## config.mk

```make
export PLATFORM = asap7
export DESIGN_NAME = dash_charge_controller
export DESIGN_NICKNAME = d
export VERILOG_FILES = /design/src/rtl/dash_charge_controller.sv
export SDC_FILE = /design/constraint.sdc
export NUM_CORES = 1
export LEC_CHECK = 0
export ABC_AREA = 1
export BUFFER_PORTS_ARGS = -buffer_cell BUFx2_ASAP7_75t_R
export CAP_MARGIN = 20
export CORE_ASPECT_RATIO = 1.5
export CORE_MARGIN = 1
export CORE_UTILIZATION = 45
export CORNER = BC
export CTS_CLUSTER_SIZE = 14
export DETAILED_ROUTE_END_ITERATION = 10
export GPL_TIMING_DRIVEN = 0
export PLACE_DENSITY = 0.77
export RECOVER_POWER = 25
export SETUP_SLACK_MARGIN = 15.0
export SLEW_MARGIN = 40
export SYNTH_ARGS = -nofsm -noshare
export SYNTH_HDL_FRONTEND = slang
export SYNTH_SLANG_ARGS = --single-unit
```

## constraint.sdc

```tcl
# times in ps, capacitances in fF
create_clock -name basys_3_clock -period 240 [get_ports basys_3_clock]
set_clock_uncertainty 20 [all_clocks]
set_input_delay 36 -clock basys_3_clock [delete_from_list [all_inputs] [get_ports basys_3_clock]]
set_output_delay 36 -clock basys_3_clock [all_outputs]
set_load 10 [all_outputs]
```

## src/rtl/dash_charge_controller.sv

```systemverilog
// Dash input controller: ticked button edge detect, charge tracking, 8-way direction latch,
// trigger window and cooldown. Define DASH_BUFFER_EN for a one-deep request buffer while busy.
module dash_charge_controller #(
    parameter int MAX_CHARGES     = 2,
    parameter int TRIGGER_CYCLES  = 5_000_000,
    parameter int COOLDOWN_CYCLES = 10_000_000,
    parameter int TIMER_W         = 24,
    localparam int CW             = $clog2(MAX_CHARGES + 1)
) (
    input  logic          basys_3_clock,
    input  logic          reset,
    input  logic          sample_tick,
    input  logic          leftBtn,
    input  logic          rightBtn,
    input  logic          upBtn,
    input  logic          downBtn,
    input  logic          dashBtn,
    input  logic          grounded,
    output logic          dash_trigger,
    output logic [2:0]    dash_dir,
    output logic          player_facing_left,
    output logic [CW-1:0] charges,
    output logic          busy
);

    typedef enum logic [1:0] {IDLE, DASH, COOLDOWN} state_t;

    localparam logic [CW-1:0]      FULL      = CW'(MAX_CHARGES);
    localparam logic [TIMER_W-1:0] TRIG_LOAD = TIMER_W'(TRIGGER_CYCLES - 1);
    localparam logic [TIMER_W-1:0] COOL_LOAD =
        TIMER_W'((COOLDOWN_CYCLES > 0) ? COOLDOWN_CYCLES - 1 : 0);

    state_t             state;
    logic [TIMER_W-1:0] timer;
    logic               dash_prev;
    logic               req;
    logic               launch;
    logic               can_dash;
    logic [2:0]         dir_next;
    logic               h_r, h_l, v_u, v_d;

    assign req      = sample_tick & dashBtn & ~dash_prev;
    assign can_dash = (charges != '0) | grounded;

`ifdef DASH_BUFFER_EN
    logic dash_buf;

    // Any IDLE cycle consumes the buffer, whether or not a charge was available.
    always_ff @(posedge basys_3_clock) begin
        if (reset)
            dash_buf <= 1'b0;
        else if (state != IDLE) begin
            if (req)
                dash_buf <= 1'b1;
        end else
            dash_buf <= 1'b0;
    end

    assign launch = req | dash_buf;
`else
    assign launch = req;
`endif

    // Opposing buttons cancel on each axis.
    always_comb begin
        h_r = rightBtn & ~leftBtn;
        h_l = leftBtn & ~rightBtn;
        v_u = upBtn & ~downBtn;
        v_d = downBtn & ~upBtn;
        case ({h_r, h_l, v_u, v_d})
            4'b1000: dir_next = 3'd0;
            4'b1010: dir_next = 3'd1;
            4'b0010: dir_next = 3'd2;
            4'b0110: dir_next = 3'd3;
            4'b0100: dir_next = 3'd4;
            4'b0101: dir_next = 3'd5;
            4'b0001: dir_next = 3'd6;
            4'b1001: dir_next = 3'd7;
            default: dir_next = player_facing_left ? 3'd4 : 3'd0;
        endcase
    end

    always_ff @(posedge basys_3_clock) begin
        if (reset) begin
            dash_prev          <= 1'b1;
            player_facing_left <= 1'b0;
        end else begin
            if (sample_tick)
                dash_prev <= dashBtn;
            if (leftBtn & ~rightBtn)
                player_facing_left <= 1'b1;
            else if (rightBtn & ~leftBtn)
                player_facing_left <= 1'b0;
        end
    end

    always_ff @(posedge basys_3_clock) begin
        if (reset) begin
            state        <= IDLE;
            dash_trigger <= 1'b0;
            dash_dir     <= 3'd0;
            busy         <= 1'b0;
            charges      <= FULL;
            timer        <= '0;
        end else begin
            case (state)
                IDLE: begin
                    if (launch && can_dash) begin
                        state        <= DASH;
                        dash_trigger <= 1'b1;
                        busy         <= 1'b1;
                        dash_dir     <= dir_next;
                        timer        <= TRIG_LOAD;
                        charges      <= (grounded ? FULL : charges) - CW'(1);
                    end else if (grounded) begin
                        charges <= FULL;
                    end
                end
                DASH: begin
                    if (timer == '0) begin
                        dash_trigger <= 1'b0;
                        if (COOLDOWN_CYCLES > 0) begin
                            state <= COOLDOWN;
                            timer <= COOL_LOAD;
                        end else begin
                            state <= IDLE;
                            busy  <= 1'b0;
                        end
                    end else begin
                        timer <= timer - TIMER_W'(1);
                    end
                end
                COOLDOWN: begin
                    if (grounded)
                        charges <= FULL;
                    if (timer == '0) begin
                        state <= IDLE;
                        busy  <= 1'b0;
                    end else begin
                        timer <= timer - TIMER_W'(1);
                    end
                end
                default: begin
                    state        <= IDLE;
                    dash_trigger <= 1'b0;
                    busy         <= 1'b0;
                end
            endcase
        end
    end

endmodule

```

## asap7_excerpts/config.mk

```make
# Some lines of asap7/config.mk
# The design's config.mk overrides what is set with ?=.
export DONT_USE_CELLS          = *x1p*_ASAP7* *xp*_ASAP7*
export DONT_USE_CELLS          += SDF* ICG*
export MIN_ROUTING_LAYER       ?= M2
export MIN_CLK_ROUTING_LAYER   ?= M4
export MAX_ROUTING_LAYER       ?= M7
```

## asap7_excerpts/tech.lef

```lef
# Some lines of asap7/lef/asap7_tech_1x_201209.lef
LAYER M2
  TYPE ROUTING ;
  DIRECTION HORIZONTAL ;
  WIDTH 0.018 ;
  PITCH 0.045 0.036 ;
END M2
LAYER M3
  TYPE ROUTING ;
  DIRECTION VERTICAL ;
  PITCH 0.036 ;
  WIDTH 0.018 ;
END M3
LAYER M4
  TYPE ROUTING ;
  DIRECTION HORIZONTAL ;
  PITCH 0.048 ;
  WIDTH 0.024 ;
END M4
LAYER M5
  TYPE ROUTING ;
  DIRECTION VERTICAL ;
  PITCH 0.048 ;
  WIDTH 0.024 ;
END M5
LAYER M6
  TYPE ROUTING ;
  DIRECTION HORIZONTAL ;
  PITCH 0.064 ;
  WIDTH 0.032 ;
END M6
LAYER M7
  TYPE ROUTING ;
  DIRECTION VERTICAL ;
  PITCH 0.064 ;
  WIDTH 0.032 ;
  TYPE ROUTING ;
  DIRECTION VERTICAL ;
END M7
# Some lines of asap7/lef/asap7sc7p5t_28_R_1x_220121a.lef
SITE asap7sc7p5t
  CLASS CORE ;
  SIZE 0.054 BY 0.270 ;
END asap7sc7p5t
```

## asap7_excerpts/setRC.tcl

```tcl
# Some lines of asap7/setRC.tcl
# Resistance in kohm and capacitance in fF, per um of wire. Final timing uses extracted values instead.
set_layer_rc -layer M2 -resistance 4.62311E-02 -capacitance 1.84542E-01
set_layer_rc -layer M3 -resistance 3.63251E-02 -capacitance 1.53955E-01
set_layer_rc -layer M4 -resistance 2.03083E-02 -capacitance 1.89434E-01
set_layer_rc -layer M5 -resistance 1.93005E-02 -capacitance 1.71593E-01
set_layer_rc -layer M6 -resistance 1.18619E-02 -capacitance 1.76146E-01
set_layer_rc -layer M7 -resistance 1.25311E-02 -capacitance 1.47030E-01
set_wire_rc -signal -resistance 3.23151E-02 -capacitance 1.73323E-01
set_wire_rc -clock -resistance 5.13971E-02 -capacitance 1.44549E-01
```

## asap7_excerpts/cells.lib

```liberty
/* An excerpt, not the whole library; the values are those that the flow read. It holds, for a
   selection of cell families, the type with the most instances after synthesis (run 1). Some cells
   of the worst setup path after synthesis (run 1) are included. Delay tables are given for some
   arcs of that path. Further tables are examples, with their first few index points only. Units and
   nominal conditions, the same in each file, are given once. Other cells, attributes and tables are
   omitted. */
/* asap7/lib/NLDM/asap7sc7p5t_AO_RVT_FF_nldm_211120.lib.gz */
library (asap7sc7p5t_AO_RVT_FF_nldm_211120) {
  delay_model : table_lookup;
  capacitive_load_unit (1,ff);
  leakage_power_unit : "1pW";
  time_unit : "1ps";
  voltage_unit : "1V";
  nom_temperature : 0;
  nom_voltage : 0.77;
  operating_conditions (PVT_0P77V_0C) {
    process : 1;
    temperature : 0;
    voltage : 0.77;
  }
  lu_table_template (delay_template_7x7_x1) {
    variable_1 : input_net_transition;
    variable_2 : total_output_net_capacitance;
  }
  cell (AOI21x1_ASAP7_75t_R) {
    area : 0.11664;
    leakage_power () {
      value : 80.7926;
    }
    pin (Y) {
      direction : output;
      function : "(!A1 * !B) + (!A2 * !B)";
      timing () {
        related_pin : "A2";
        timing_sense : negative_unate;
        timing_type : combinational;
        cell_rise (delay_template_7x7_x1) {
          index_1 ("5, 10, 20, 40, 80, 160, 320");
          index_2 ("0.36, 0.72, 1.44, 2.88, 5.76, 11.52, 23.04");
          values ( \
            "6.61904, 7.57595, 9.43794, 13.1391, 20.4504, 35.0378, 64.2007", \
            "7.76555, 8.77546, 10.6628, 14.3608, 21.6687, 36.3202, 65.4578", \
            "9.39493, 10.5845, 12.7651, 16.7629, 24.143, 38.7732, 67.8957", \
            "11.7534, 13.1869, 15.8286, 20.4805, 28.7235, 43.594, 72.5818", \
            "15.2158, 17.0023, 20.3459, 26.1667, 36.0269, 52.7429, 82.5106", \
            "20.6427, 22.9044, 27.1395, 34.3163, 46.5634, 66.3428, 100.886", \
            "29.273, 32.1719, 37.6842, 47.0505, 62.379, 87.3435, 128.041" \
          );
        }
      }
    }
    pin (A1) {
      direction : input;
      capacitance : 1.23979;
    }
    pin (A2) {
      direction : input;
      capacitance : 1.08977;
    }
    pin (B) {
      direction : input;
      capacitance : 1.24162;
    }
  }
}
/* asap7/lib/NLDM/asap7sc7p5t_INVBUF_RVT_FF_nldm_220122.lib.gz */
library (asap7sc7p5t_INVBUF_RVT_FF_nldm_211120) {
  cell (INVx1_ASAP7_75t_R) {
    area : 0.04374;
    leakage_power () {
      value : 32.6162;
    }
    pin (Y) {
      direction : output;
      function : "!A";
    }
    pin (A) {
      direction : input;
      capacitance : 0.683716;
    }
  }
}
/* asap7/lib/NLDM/asap7sc7p5t_SIMPLE_RVT_FF_nldm_211120.lib.gz */
library (asap7sc7p5t_SIMPLE_RVT_FF_nldm_250407) {
  lu_table_template (delay_template_7x7) {
    variable_1 : input_net_transition;
    variable_2 : total_output_net_capacitance;
  }
  cell (NAND2x1_ASAP7_75t_R) {
    area : 0.08748;
    cell_leakage_power : 73.0228;
    leakage_power () {
      value : 73.0228;
    }
    pin (Y) {
      direction : output;
      function : "(!A) + (!B)";
    }
    pin (A) {
      direction : input;
      capacitance : 1.07898;
    }
    pin (B) {
      direction : input;
      capacitance : 1.08055;
    }
  }
  cell (NAND2x2_ASAP7_75t_R) {
    area : 0.1458;
    pin (Y) {
      direction : output;
      function : "(!A) + (!B)";
      timing () {
        related_pin : "A";
        timing_sense : negative_unate;
        timing_type : combinational;
        cell_rise (delay_template_7x7) {
          index_1 ("5, 10, 20, 40, 80, 160, 320");
          index_2 ("1.44, 2.88, 5.76, 11.52, 23.04, 46.08, 92.16");
          values ( \
            "7.70223, 9.71987, 13.6363, 21.3366, 36.6264, 67.135, 128.084", \
            "9.34862, 11.3785, 15.3199, 23.0438, 38.3531, 68.8662, 129.848", \
            "12.2252, 14.6549, 18.7669, 26.515, 41.8539, 72.3806, 133.367", \
            "16.3774, 19.5022, 24.8643, 33.517, 48.88, 79.4439, 140.475", \
            "22.4811, 26.5498, 33.5988, 44.9362, 62.9085, 93.5507, 154.657", \
            "31.7285, 37.1278, 46.3945, 61.2255, 84.9883, 121.485, 183.076", \
            "46.8582, 53.7978, 65.5195, 85.1937, 116.415, 164.683, 238.864" \
          );
        }
      }
    }
    pin (A) {
      direction : input;
      capacitance : 2.09909;
    }
    pin (B) {
      direction : input;
      capacitance : 2.22176;
    }
  }
  cell (NOR2x1_ASAP7_75t_R) {
    area : 0.08748;
    cell_leakage_power : 45.8729;
    leakage_power () {
      value : 45.8729;
    }
    pin (Y) {
      direction : output;
      function : "(!A * !B)";
    }
    pin (A) {
      direction : input;
      capacitance : 1.08944;
    }
    pin (B) {
      direction : input;
      capacitance : 1.10419;
    }
  }
}
/* asap7/lib/NLDM/asap7sc7p5t_SEQ_RVT_FF_nldm_220123.lib */
library (asap7sc7p5t_SEQ_RVT_FF_nldm_220123) {
  power_lut_template (passive_power_template_7x1) {
    variable_1 : input_transition_time;
  }
  cell (DFFHQNx1_ASAP7_75t_R) {
    area : 0.2916;
    leakage_power () {
      value : 150.698;
    }
    pin (QN) {
      direction : output;
      function : "IQN";
    }
    pin (CLK) {
      direction : input;
      capacitance : 0.52201;
      internal_power () {
        when : "(!D * !QN)";
        fall_power (passive_power_template_7x1) {
          index_1 ("5, 10, 20");
          values ( \
            "0.729938, 0.724046, 0.718802" \
          );
        }
      }
    }
    pin (D) {
      direction : input;
      capacitance : 0.62135;
    }
    ff (IQN,IQNN) {
      clocked_on : "CLK";
      next_state : "!D";
    }
  }
}
```

* Yosys cells after proc, flatten, opt, wreduce, memory -nomap -nowiden
Cells that the tools add are included.
Storage, ports and cells: output and inout port bits 8, logic and storage cells 69, input bits 9, register bits after elaboration 35
Cells by class: reduce and logical (&&, ||, !) cells 12, $add $sub $neg 2, equal/unequal tests 14, muxes and demuxes 19, bitwise gates (word level) 14
Operators with widths (count):
- 24-bit 2-to-1 mux | 3
- 24-bit one-hot mux with 3 select lines | 1
- 24-bit logical NOT | 1
- 3-bit one-hot mux with 8 select lines | 1
- 24-bit by 1-bit subtractor with 24-bit output, second input constant | 1
- 4-bit by 3-bit equality test with 1-bit output, second input constant | 3
- 4-bit equality test, second input constant | 3
- 3-bit AND reduction | 4
- 2-bit 2-to-1 mux | 5
- 2-bit inequality test, second input constant | 4
- 1-bit inverter | 7
- 1-bit AND | 6
- 1-bit one-hot mux with 3 select lines | 2
- 2-bit one-hot mux with 3 select lines | 1
- 2-bit nonzero test | 3
- 4-bit by 1-bit equality test with 1-bit output, second input constant | 1
- 4-bit by 2-bit equality test with 1-bit output, second input constant | 1
- 1-bit 2-to-1 mux | 4
- 2-bit one-hot mux with 2 select lines | 1
- 3-bit 2-to-1 mux | 1
- 3-bit nonzero test | 1
- 2-bit by 1-bit equality test with 1-bit output, second input constant | 1
- 2-bit equality test, second input constant | 1
- 2-bit logical NOT | 1
- 4 further kinds | 4

* Longest topological paths before layout
Gate-level depths: netlist (run 1).
word-level depth 5, gate-level depth with buffers 10, depth with buffers taken out 10

* Least setup slack after synthesis (run 1)
No wires, ideal clock.
path kind reg2reg, start point reg timer[1], end point reg timer[1], library setup time 14.7 ps, stages on the path, launching flop included 10, data required time 205.3 ps, setup slack 0.5 ps, clock period less this slack 239.5 ps, arrival time 204.7 ps, path buffers 1, cells stage by stage DFFHQNx1 > NAND2x2 > NOR2x2 > NAND2x2 > NOR2x2 > AOI21x1 > OAI21x1 > BUFx6f > AO21x1 > AOI21x1
Between the ends: cells in the longest elaborated chain, start to end 3, elaborated cells on any way between the ends 7, those cells by class add/sub (1); eq/ne (1); mux (3); reduce/logical (2)
RTL lines:
- from (decl) | RTL line 34 | logic [TIMER_W-1:0] timer;
- from (signal assigned) | RTL line 130 | timer <= timer - TIMER_W'(1);
- from (signal assigned) | RTL line 140 | timer <= timer - TIMER_W'(1);
- 24-bit by 1-bit subtractor with 24-bit output / 24-bit logical NOT (equally long branches)
- 24-bit 2-to-1 mux, or another cell as far along | RTL line 136 | if (timer == '0) begin
- 24-bit one-hot mux with 3 select lines / 3-bit AND reduction (equally long branches)
Several ways; a longest one is shown, not always the timed one. The select of a mux whose other input is x is not followed. A chain may end at the register's enable or synchronous reset.

* Final worst setup path (run 1)
start point reg timer[8], end point reg timer[5]
Between the ends: cells in the longest elaborated chain, start to end 3, elaborated cells on any way between the ends 5, those cells by class eq/ne (1); mux (2); reduce/logical (2)
RTL lines (RTL line):
- 24-bit logical NOT * | 120, 136
- 24-bit 2-to-1 mux / 2-bit inequality test (equally long branches)
- 24-bit one-hot mux with 3 select lines / 3-bit AND reduction (equally long branches)
Mark *: on every way between the ends. The rest lies on a longest branch, timed or not.

* The excerpt's cells in the synthesized netlist (run 1)
Instances and area:
- NAND2x1 | count 61, area 5.336 um2
- INVx1 | count 44, area 1.925 um2
- DFFHQNx1 | count 35, area 10.206 um2
- AOI21x1 | count 29, area 3.383 um2
- NOR2x1 | count 25, area 2.187 um2
- NAND2x2 | count 2, area 0.292 um2
- other types (19) | count 84, area 8.996 um2
- total | count 280, area 32.324 um2

* Worst setup path after synthesis (run 1), arc by arc
No wires, ideal clock.
Start of the path: path kind reg2reg, clock arrival at the launching flip-flop 0.0 ps
Arc by arc:
- DFFHQNx1 | arc CLK -> QN, edge in and out rise -> fall, slew at the input 0.0 ps, load capacitance 4.55 fF, arc delay 45.2 ps, output arrival 45.2 ps
- NAND2x2 | arc B -> Y, edge in and out fall -> rise, slew at the input 32.6 ps, load capacitance 5.70 fF, arc delay 20.8 ps, output arrival 66.0 ps
- NOR2x2 | arc A -> Y, edge in and out rise -> fall, slew at the input 25.2 ps, load capacitance 5.53 fF, arc delay 17.8 ps, output arrival 83.8 ps
- NAND2x2 | arc A -> Y, edge in and out fall -> rise, slew at the input 21.5 ps, load capacitance 8.89 fF, arc delay 23.5 ps, output arrival 107.3 ps
- NOR2x2 | arc A -> Y, edge in and out rise -> fall, slew at the input 33.5 ps, load capacitance 2.78 fF, arc delay 15.4 ps, output arrival 122.7 ps
- AOI21x1 | arc A2 -> Y, edge in and out fall -> rise, slew at the input 17.0 ps, load capacitance 2.25 fF, arc delay 14.3 ps, output arrival 137.0 ps
- OAI21x1 | arc A2 -> Y, edge in and out rise -> fall, slew at the input 20.5 ps, load capacitance 4.67 fF, arc delay 17.2 ps, output arrival 154.2 ps
- BUFx6f | arc A -> Y, edge in and out fall -> fall, slew at the input 27.2 ps, load capacitance 8.08 fF, arc delay 20.8 ps, output arrival 175.0 ps
- AO21x1 | arc B -> Y, edge in and out fall -> fall, slew at the input 10.9 ps, load capacitance 2.18 fF, arc delay 20.4 ps, output arrival 195.4 ps
- AOI21x1 | arc A2 -> Y, edge in and out fall -> rise, slew at the input 14.7 ps, load capacitance 0.62 fF, arc delay 9.3 ps, output arrival 204.7 ps
End of the path: arrival time 204.7 ps, data required time 205.3 ps, setup slack 0.5 ps

==> results of run 1 <==
final cells by class:
cell class,instances,share of cell area (%)
clock inverter,1,0.182
clock buffer,7,1.79
buffer,8,2.04
tap,76,5.54
multi-input combinational,192,49.0
inverter,45,5.03
sequential,35,25.6
timing repair buffer,50,10.9
critical path, delay by kind of cell, from the launching register on:
kind	cells	cell delay, ps
AND/OR/NAND/NOR	4	66
AO/OA/AOI/OAI	4	58
flip-flops	1	44
buffers and inverters	1	22
where the power goes:
part / internal [mW] / switching, mW / total, mW
logic: 0.120 / 0.156 / 0.276
clock network: 0.0684 / 0.0796 / 0.148
registers: 0.235 / 0.00937 / 0.245
sequential cells by signal (all words and copies together), names as in the netlist:
signal              cells
dash_trigger            1
dash_prev               1
state                   2
timer                  24
dash_dir                3
charges                 2
busy                    1
player_facing_left      1
cell usage in the layout, fill, tap and decap left out, types with 4 or more instances in the layout:
master,n
AOI21x1,29
AND3x1,5
OA21x2,10
OAI21x1,9
AO21x1,20
INVx1,42
NAND2x1,60
XOR2x2,7
DFFHQNx1,34
AND2x2,6
BUFx3,26
NOR2x1,23
BUFx2,29
NOR2x2,4
BUFx6f,7
cells by family (layout without fill, tap and decap cells):
family / after synthesis / after routing
and+or+nand+nor: 111 / 111
AOI/OAI and AO/OA: 74 / 74
buffers and inverters: 53 / 111
DFF: 35 / 35
xor gates and xnor gates: 7 / 7
metrics by stage:
step | setup TNS, ps | total power [mW] | util (%)
after floorplan | 0 | 0.458 | -
after global placement | -181 | 0.478 | 50.7
after detailed placement | -200 | 0.479 | 50.7
after CTS | 0 | 0.655 | 55.9
after global routing | 0 | 0.690 | 56.8
final | 0 | 0.669 | 56.8
what timing repair did:
item / CTS / global route
hold endpoints to repair: 3 / 1
setup buffers: 25 / 4
pin swaps: 13 / 15
hold buffers: 4 / 1
resized for setup: 5 / 7
gates cloned: 1 / 0
setup endpoints to repair: 26 / 23
path summary, 6_finish.rpt:
path	end	slack [ps]	cells after the start
max	timer[5]	14	9
min	charges[1]	3	4
max reg2reg	timer[5]	14	9
min reg2reg	dash_dir[0]	24	2
metal layers:
metal	up-vias	routed length [µm]	track usage, %
M7	-	0	0
M6	0	0	0
M5	0	23	3.12
M4	16	28	1.70
M3	58	319	15.7
M2	1237	208	12.3
M1	997	-	-
==> summary by stage, run 1 <==
Timing
The final max-slew violation count is 0. The worst-case hold slack is approximately 2.6 ps. Dividing the final minimum period by the clock period gives between 90% and 100%. The final number of setup-violating endpoints is 0. The number of hold violations in the final report came to 0. The worst pin sits at a relative slew slack of about four fifths. The slew at the pin closest to its max-slew limit is between 60 and 70 ps. The worst path needs about 230 ps of the cycle, external delays included.

Setup repair after global routing could not meet its margin everywhere. Static timing analysis puts the maximum clock frequency at between 4 and 5 GHz. The slack of the critical path is about 14 ps.

Logic synthesis
The area fraction in and, or, nand and nor cells after synthesis is about a third. The synthesized net count is around 290. The proportion of register bits with asynchronous set or reset after synthesis is 0%. NAND2x1 is the most common cell in the netlist. Ranked by total cell area, the synthesized netlist is headed by DFFHQNx1 (32%), NAND2x1 (17%), AOI21x1 (10%). After synthesis, the largest family of logic cells by area is simple AND/OR/NAND/NOR gates. The xor/xnor share of the synthesized area is roughly 3.5%. The flop and latch count out of synthesis is 35.

The biggest area contributor in the post-synthesis netlist is DFFHQNx1. After synthesis the cells add up to about 32 µm². Synthesis instantiated 25 different standard cells from the library. The commonest cells after synthesis are NAND2x1 (61), INVx1 (44), DFFHQNx1 (35).

Summing the areas of all compound-gate instances in the mapped netlist gives around a quarter of the synthesized area. The mean area per synthesized cell is roughly 0.12 µm². The fraction of post-synthesis cell area in the top cell type by area is a little under a third.

Among all flip-flop cells after synthesis, the most frequent one is DFFHQNx1. The count of mapped cells out of synthesis is 280. The sequential-to-total area share from yosys stat is a little under a third. The synthesized netlist devotes 0% of its cell area to adder and majority cells.

The count of warnings emitted by yosys is 1.

Critical path
The data required time of the worst path is around 250 ps. The category of the worst setup path capture point is a register. The critical path startpoint category is a register. The setup path with the least slack is of type register to register. The launching instance or port of the critical path is timer[8]. Walking the worst path, the cells encountered are NAND2x1 -> NOR2x1 -> NAND2x1 -> NOR2x2 -> AOI21x1 -> OAI21x1 -> BUFx6f -> AO21x1 -> AOI21x1. For this design, the slowest cell found on the critical path is DFFHQNx1. In this run the critical register-to-register path is launched from timer[8]. On the worst path, the slowest cell contributes a delay of ~44 ps.

The signal arrival time at the worst endpoint is between 200 and 250 ps. The maximum fanout along the worst path is 7.

Clocking
The tree is rooted in a BUFx2. The clock tree synthesis step divided the H-tree into 2 levels. The clock net in this run drives a total of 35 sinks. The number of buffers added by the clock tree synthesis step is 5. The clock passes through at most 2 buffers. TritonCTS built the clock tree. After clock tree synthesis, the clock-pin slew on the worst setup and hold paths is approximately 26 ps.

The clock reaches the later pin of the worst-skew pair after about 40 ps.

Final layout
Summing all flip-flop and latch instances after layout gives 10.2 µm². The fraction of final layout cells with drive strength greater than 1 is 30.8%. Once layout is complete, the cells apart from fillers number about 410. The number of antenna diodes in the final layout is 0.

From synthesis to final layout, the design area changed by 23.7%. In the final layout, the multi-input gates occupy between 15 and 20 µm². The finished cells cover roughly 40 µm². In the final design database the tool counted 346 nets.

Fill cells in the final layout number ~360.

Power
The leakage component of the power is between 20 and 30 nW. The power density relative to cell area is ~17000 mW/mm². The maximum resistive drop on vdd is between 3 and 4 mV.

Floorplanning
The height of the chip is between 10 and 15 µm. The number of top-level design ports is 17. The core region is roughly 70 µm². The initial core utilization is 45.9%. The initialized floorplan defines 38 standard-cell rows.

From left edge to right edge, the die measures 8.92 µm. The floorplan step defined a die boundary enclosing approximately 110 µm².

Global routing
The number of global-route vias before repair is 2257. The overflow left after global routing is 0. The overall fraction of global-route tracks in use is just under 7%.

The global-route wire length before repair is 958 µm. The largest net degree at the start of global routing is 12.

Run
Across the run, the number of max-cap violations was 0.

Detailed routing
The first detailed-routing pass ran for 2 iterations. The post-route antenna net violation count is 0. Wires add up to between 500 and 600 µm. The routed layout has between 2000 and 2500 vias. Using the TritonRoute via totals, the vias-per-cell ratio works out to between 5 and 6. The detail-routed net length per standard cell is 1.40 µm. In the routed design, unresolved DRC markers number 0. For this block, the initial DRC count from the detailed router was 14.

Run status
The run finished with clean final reports.

Placement
Routability-driven placement finished with a final weighted congestion of roughly 0.50. Before CTS, the worst setup slack after placement is -17.2 ps. During placement, the flow inserted port buffers numbering 15. The detailed-placement wirelength estimate is ~410 µm.

Summing all placed instances gives a cell area of between 30 and 40 µm². The number of placed instances with taps included is ~370.

Hold path
The class of the most critical hold timing path is input port to register. The critical hold path startpoint is grounded.
(Power assumes the default switching activity.)
==> run 2: changes to the inputs <==
==> constraint.sdc (replaced) <==
# times in ps, capacitances in fF
create_clock -name basys_3_clock -period 180 [get_ports basys_3_clock]
set_clock_uncertainty 20 [all_clocks]
set_input_delay 27 -clock basys_3_clock [delete_from_list [all_inputs] [get_ports basys_3_clock]]
set_output_delay 27 -clock basys_3_clock [all_outputs]
set_load 5 [all_outputs]
==> run 2 against run 1 <==
  * The flow now finishes with violations (setup timing)
  * Register-to-register slack worse by 58 ps
  * Flip-flop and latch count unchanged
  * Sequential power is 33% higher
  * Sequential share of layout area shrank 1.3 points
  * Power rose by 41%
==> summary by stage, run 2 (synthesized netlist as in run 1, its figures left out) <==
Final layout
In the final layout, the registers with the most flip-flops are timer (24), dash_dir (3). The layout overhead on the synthesized area is 30.7%. The net count reported at finish is approximately 360.

The count of fill cells added during filler insertion is between 300 and 400. The fraction of final layout cells with drive strength greater than 1 is 38.9%. Leaving out fill and tap cells, the most frequent cell in the layout is NAND2x1. The antenna diode count is 0. Cells fill between 60% and 70% of the core in the end. The top cell types in the final layout, fill and taps aside, are NAND2x1 (49), INVx1 (38), BUFx3 (38).

timer holds more flip-flops than any other register. The count of placed standard cells in the final layout, fillers left out is between 400 and 500. The register with the most flip-flops in the layout has 24 of them.

Run status
The checks that failed: setup timing. The run finished, with violations left.

Critical path
The data required time of the worst path is 186 ps. The critical path startpoint category is a register. The maximum fanout along the worst path is 5. The startpoint identified for the worst register-to-register timing path is timer[18].

The signal arrival time at the worst endpoint is 230 ps. The category of the worst setup path capture point is a register. The startpoint-to-endpoint class of the critical path is register to register. The critical path starts at timer[18].

Clocking
The clock drives 35 sinks. The cell sitting at the root of the clock tree is a BUFx2. No sink is reached through more buffers than the 2 on the longest clock path. TritonCTS built the clock tree. Counting the buffers created by CTS gives 5. The clock latency reported for the late side of the worst-skew pair is roughly 38 ps.

The clock transition time at the flip-flop clock pins of the worst setup and hold paths is 23 ps. The total number of H-tree levels is 2.

Detailed routing
The detailed router put a total of around 220 µm of wire on M2. After detailed routing, the number of vias per cell comes to between 5 and 6. The number of DRC markers in iteration 0 is 13. The total wirelength of the detailed-routed design is between 600 and 700 µm. After detailed routing, the number of remaining DRC violations is 0.

Summed over all nets, wire length on M4 after detailed routing comes to approximately 27 µm. The routed wire length on M3 is about 400 µm. The routed layout has roughly 2500 vias. The length of the first detailed-routing pass in iterations is 3.

The detail-routed net length per standard cell is 1.56 µm. The post-route antenna net violation count is 0.

Timing
Setup repair after global routing could not meet its margin everywhere. The final max-slew violation count is 0. Timing would allow up to approximately 4.5 GHz. The tightest slew margin relative to the limit is about four fifths. After layout, the minimum clock period comes to between 200 and 250 ps. The final critical path takes up 124% of the cycle. The final number of setup-violating endpoints is 28. For the pin with the worst max-slew slack, the measured transition is around 61 ps.

The number of hold violations in the final report is 0. In the post-route analysis, the smallest setup slack over all paths is -43.5 ps.

Power
Net switching is 36.4% of the power. The power dissipated by switching net loads is roughly 0.34 mW. Combinational cells account for 45.7% of the total power.

The power density relative to cell area is 22300 mW/mm². The clock network accounts for about 20% of the total power. In this run the static leakage power is just over 30 nW. In this run, flip-flops and latches consume about 35% of the power. The internal power component is around 0.6 mW. VDD sags by at most roughly 5.0 mV.

Run
Across the run, the number of max-cap violations was 0.

Global routing
The first global-routing pass estimated between 1000 and 1500 µm of wire. The number of global-route vias before repair is approximately 2500. The largest net degree at the start of global routing is 11. The overall fraction of global-route tracks in use is under 10%.

The overflow left after global routing is 0.

Floorplanning
For this configuration, the core starts out at a cell density of a little under half. The area of the core is between 70 and 80 µm². In this run the count of I/O pins placed on the die edge is 17.

The floorplan row count is 38. Measured along the y axis, the die boundary spans about 12 µm. The die is roughly 9 µm wide. The die covers around 110 µm².

Placement
The detailed-placement wirelength estimate is roughly 420 µm. After detailed placement, the design holds a cell count of ~370. The global placer's final weighted congestion is between 0.5 and 0.6.

Port buffering added 15 buffers.

Hold path
The critical hold path startpoint is reset. The class of the most critical hold timing path is input port to register.
==> run 2: critical path, stage by stage, from the launching register on <==
cell	delay [ps]
DFFHQNx1	52
NAND2x1	12
NOR2x1	13
NAND2x1	10
INVx1	11
AOI21x1	11
OAI21x1	24
BUFx3	21
BUFx6f	17
NAND2x1	9
AOI21x1	9
==> run 2: timing repair <==
| item | in CTS | in global routing |
|---|---|---|
| setup endpoints to repair | 31 | 31 |
| hold endpoints to repair | 5 | 0 |
| pin swaps | 18 | 21 |
| setup buffers | 38 | 3 |
| hold buffers | 5 | 0 |
| resized for setup | 25 | 9 |
| gates cloned | 2 | 0 |
==> run 2: final cells by class <==
| class | count | area (µm²) | area share (%) |
|---|---|---|---|
| Multi-Input combinational cell | 192 | 20.5 | 48.5 |
| Sequential cell | 35 | 10.2 | 24.3 |
| Timing Repair Buffer | 63 | 5.63 | 13.3 |
| Tap cell | 76 | 2.22 | 5.25 |
| Inverter | 45 | 2.07 | 4.90 |
| Buffer | 8 | 0.875 | 2.07 |
| Clock buffer | 7 | 0.714 | 1.69 |
==> run 2: per-stage QoR <==
stage	TNS (ps)	total power [mW]	cell area (µm²)	hold WS [ps]	setup slack, ps
2_1_floorplan	-1358	0.608	32.5	9.96	-56.5
3_3_place_gp	-1790	0.636	35.8	22.8	-76.3
3_5_place_dp	-1832	0.639	35.8	23.5	-79.2
4_1_cts	-921	0.922	41.6	0.926	-39.4
5_1_grt	-1223	0.966	42.3	2.32	-50.5
6_report	-1049	0.943	42.3	2.07	-43.5
==> run 2: routing by layer <==
| layer | GRT usage [%] | vias to the layer above |
|---|---|---|
| M7 | 0 | - |
| M6 | 0 | 0 |
| M5 | 2.43 | 2 |
| M4 | 1.14 | 19 |
| M3 | 19.7 | 75 |
| M2 | 14.2 | 1343 |
| M1 | - | 1021 |
==> run 2: final timing paths <==
check                                    to  slack, ps  cells past startpoint
worst min-delay path              timer[18]          2                      4
worst min register to register  dash_dir[0]         24                      2
worst max-delay path              timer[10]        -44                     10
worst max register to register    timer[10]        -44                     10
==> run 2: power groups by stage <==
stage                     Clock, mW  Combinational (mW)  Sequential [mW]
final                         0.186               0.431            0.326
after global routing          0.195               0.444            0.327
after CTS                     0.188               0.409            0.326
after detailed placement          0               0.297            0.342
after global placement            0               0.294            0.342
after floorplan                   0               0.268            0.340
==> run 3: changes to the inputs <==
==> constraint.sdc (replaced) <==
# times in ps, capacitances in fF
create_clock -name basys_3_clock -period 180 [get_ports basys_3_clock]
set_clock_uncertainty 20 [all_clocks]
set_input_delay 36 -clock basys_3_clock [delete_from_list [all_inputs] [get_ports basys_3_clock]]
set_output_delay 36 -clock basys_3_clock [all_outputs]
set_load 5 [all_outputs]
==> run 3 against run 2 <==
  * The run still ends with setup timing unresolved
  * Routed wire length grew 0.60%
  * First-iteration DRC count rose by 69%
  * Die area is the same
  * Cell area stayed put
  * Sequential share of layout area stayed put
  * Global-route usage barely moved
  * Critical path depth did not move
  * Power grew 0.11%
  * Combinational power hardly changed
  * Clock-buffer cell count unchanged
  * Hold slack improved by 0.90 ps
  * Via count increased by 0.45%
  * Critical path type unchanged
  * Largest cell class unchanged
==> summary by stage, run 3 (synthesized netlist as in run 1, its figures left out) <==
Critical path
The startpoint identified for the worst register-to-register timing path is timer[18]. The cell count of the worst reg-to-reg path is 10. Across all register-to-register paths, the minimum setup slack is -43 ps. The worst setup path is of the register to register kind.

The maximum fanout along the worst path is 5. The capture point of the worst reg-to-reg path is timer[10]. Tracing the worst setup path back leads to its startpoint at timer[18]. The signal arrival time at the worst endpoint is roughly 230 ps. STA puts the critical path data required time at 186 ps. The worst setup path is captured at a register. The termination of the worst setup path is timer[10]. The critical path startpoint category is a register.

Global routing
Across every metal layer, demand over resource in global routing totals 7.84%. The global-route wire length before repair is 1080 µm. After global routing the overflow that remains totals 0.

The number of global-route vias before repair is 2457. The largest net degree at the start of global routing is 11.

Final layout
Relative to the synthesized area, the layout overhead comes to 30.7%. Ranked by flip-flop count, first place goes to timer. In the final layout, the registers with the most flip-flops are timer (24), dash_dir (3).

The fraction of final layout cells with drive strength greater than 1 is around 39%. The count of fill cells added during filler insertion is ~360. 0 antenna diodes ended up in the layout. The number of flip-flops under the largest register name is 24. The leading cell type in the layout, fill and taps excluded is NAND2x1.

Excluding fillers, the count of instances in the completed layout stands at around 420. The net count of the finished layout is ~360. In the layout the commonest cells are NAND2x1 (49), BUFx3 (43), INVx1 (38). The register area is approximately 10 µm². The footprint of the multi-input gates is between 20 and 25 µm².

Detailed routing
In this run, the number of DRC markers left after iteration 0 of detailed routing was 22. The total wirelength of the detailed-routed design is between 600 and 700 µm. The overall via count from detail_route is 2471. Dividing the detail-routed wire length by the instance count gives roughly 1.6 µm. The post-route antenna net violation count is 0.

Detailed routing placed a total of 396 µm of wire on M3. The wire length on M2 is around 220 µm. The number of design rule violations left after detail routing is 0. The length of the first detailed-routing pass in iterations is 3. The M4 layer wire length in the routed design is between 30 and 40 µm. In the routed layout, each cell is associated on average with a via count of about 6.

Floorplanning
The width of the die is 8.92 µm. The initial core utilization is a little under half. The die is roughly 12 µm tall. The die area is between 100 and 150 µm².

The number of top-level design ports is 17. The floorplan step defined a core boundary enclosing between 70 and 80 µm². The floorplan row count is 38.

Power
The leakage component of the power is between 30 and 40 nW. The total power after layout is between 0.9 and 1 mW. Dividing total power by cell area gives a power density of ~22000 mW/mm². The worst-case IR drop observed on VDD is around 5 mV.

Placement
The detailed-placement wirelength estimate is between 400 and 500 µm. The number of port buffers is 15. The global placer's final weighted congestion is roughly 0.53.

The post-placement worst setup slack is -79.2 ps. Including well taps, the total number of placed cells is 371.

Clocking
TritonCTS built the clock tree. The H-tree was split into 2 levels. The number of buffers on the longest clock path is 2. The clock latency reported for the late side of the worst-skew pair is ~38 ps. After clock tree synthesis, the clock-pin slew on the worst setup and hold paths is about 24 ps. The number of buffers added by the clock tree synthesis step is 5.

For this design, the sink count on the clock tree is 35. The cell chosen for the clock root is BUFx2.

Timing
The slew at the pin closest to its max-slew limit is 61.7 ps. The final max-slew violation count is 0. The final setup TNS is -1038 ps. Setup repair after global routing could not meet its margin everywhere. Timing would allow up to approximately 4.5 GHz. The slack of the critical path is -43.2 ps. The ratio of final minimum period to clock period is 124%. For the finished layout, the period the worst path requires is approximately 220 ps. The number of hold violations in the final report is 0. In this run the tightest slew margin relative to its limit is 80.7%.

Setup violations remaining at the end of the flow were counted as 28. The worst-case hold slack is just under 3 ps.

Hold path
The path class of the tightest hold or removal check is input port to register. The critical hold path startpoint is sample_tick.

Run status
The checks that failed: setup timing. The run finished, with violations left.

Run
Max-cap violations in this run came to 0.
-- run 3: worst max-delay path, stage by stage (launching register included) --
cell and delay (ps):
DFFHQNx1 51, NAND2x1 12, NOR2x1 13, NAND2x1 10, INVx1 11, AOI21x1 11, OAI21x1 24, BUFx3 21
BUFx6f 17, NAND2x1 9, AOI21x1 9
-- run 3: repair_timing --
item / 4_1_cts / 5_1_grt
gates resized for setup: 27 / 15
hold buffers: 2 / 1
setup buffers: 38 / 3
gates cloned: 2 / 0
hold endpoints to repair: 1 / 1
setup endpoints to repair: 33 / 37
pin swaps: 18 / 21
-- run 3: final cells by class --
class | instances | share of cell area, %
Multi-Input combinational cell | 192 | 48.5
Sequential cell | 35 | 24.3
Timing Repair Buffer | 61 | 13.3
Tap cell | 76 | 5.25
Inverter | 45 | 4.90
Buffer | 8 | 2.07
Clock buffer | 7 | 1.69
-- run 3: how the worst min path moves through the flow --
stage	slack [ps]	cells past startpoint	to
2_1_floorplan	19	1	dash_prev
3_3_place_gp	23	2	dash_dir[0]
3_5_place_dp	24	2	dash_dir[0]
4_1_cts	0.4	3	timer[22]
5_1_grt	2	3	dash_prev
6_report	3	3	dash_prev
-- run 3: per-layer routing --
layer  part of all wire [%]  global-route usage, %  up-vias
M6                        0                      0        0
M5                      3.0                   2.43        2
M4                      4.6                   1.17       19
M1                        -                      -     1017
M3                       59                   19.6       93
M2                       33                   14.1     1340
M7                        0                      0        -
-- run 3: report_power, final --
part	leakage [nW]	switching [mW]	internal (mW)	total, mW
clock network	0.533	0.0988	0.0882	0.187
logic	24.2	0.233	0.198	0.431
registers	5.81	0.0117	0.314	0.326
total	30.5	0.344	0.600	0.944
-- run 3: through the flow --
| step | cell area (µm²) | utilization [%] |
|---|---|---|
| after global placement | 35.8 | 50.8 |
| after detailed placement | 35.8 | 50.8 |
| after CTS | 41.4 | 58.9 |
| final | 42.3 | 60.0 |
| after global routing | 42.3 | 60.0 |
| after floorplan | 32.5 | - |
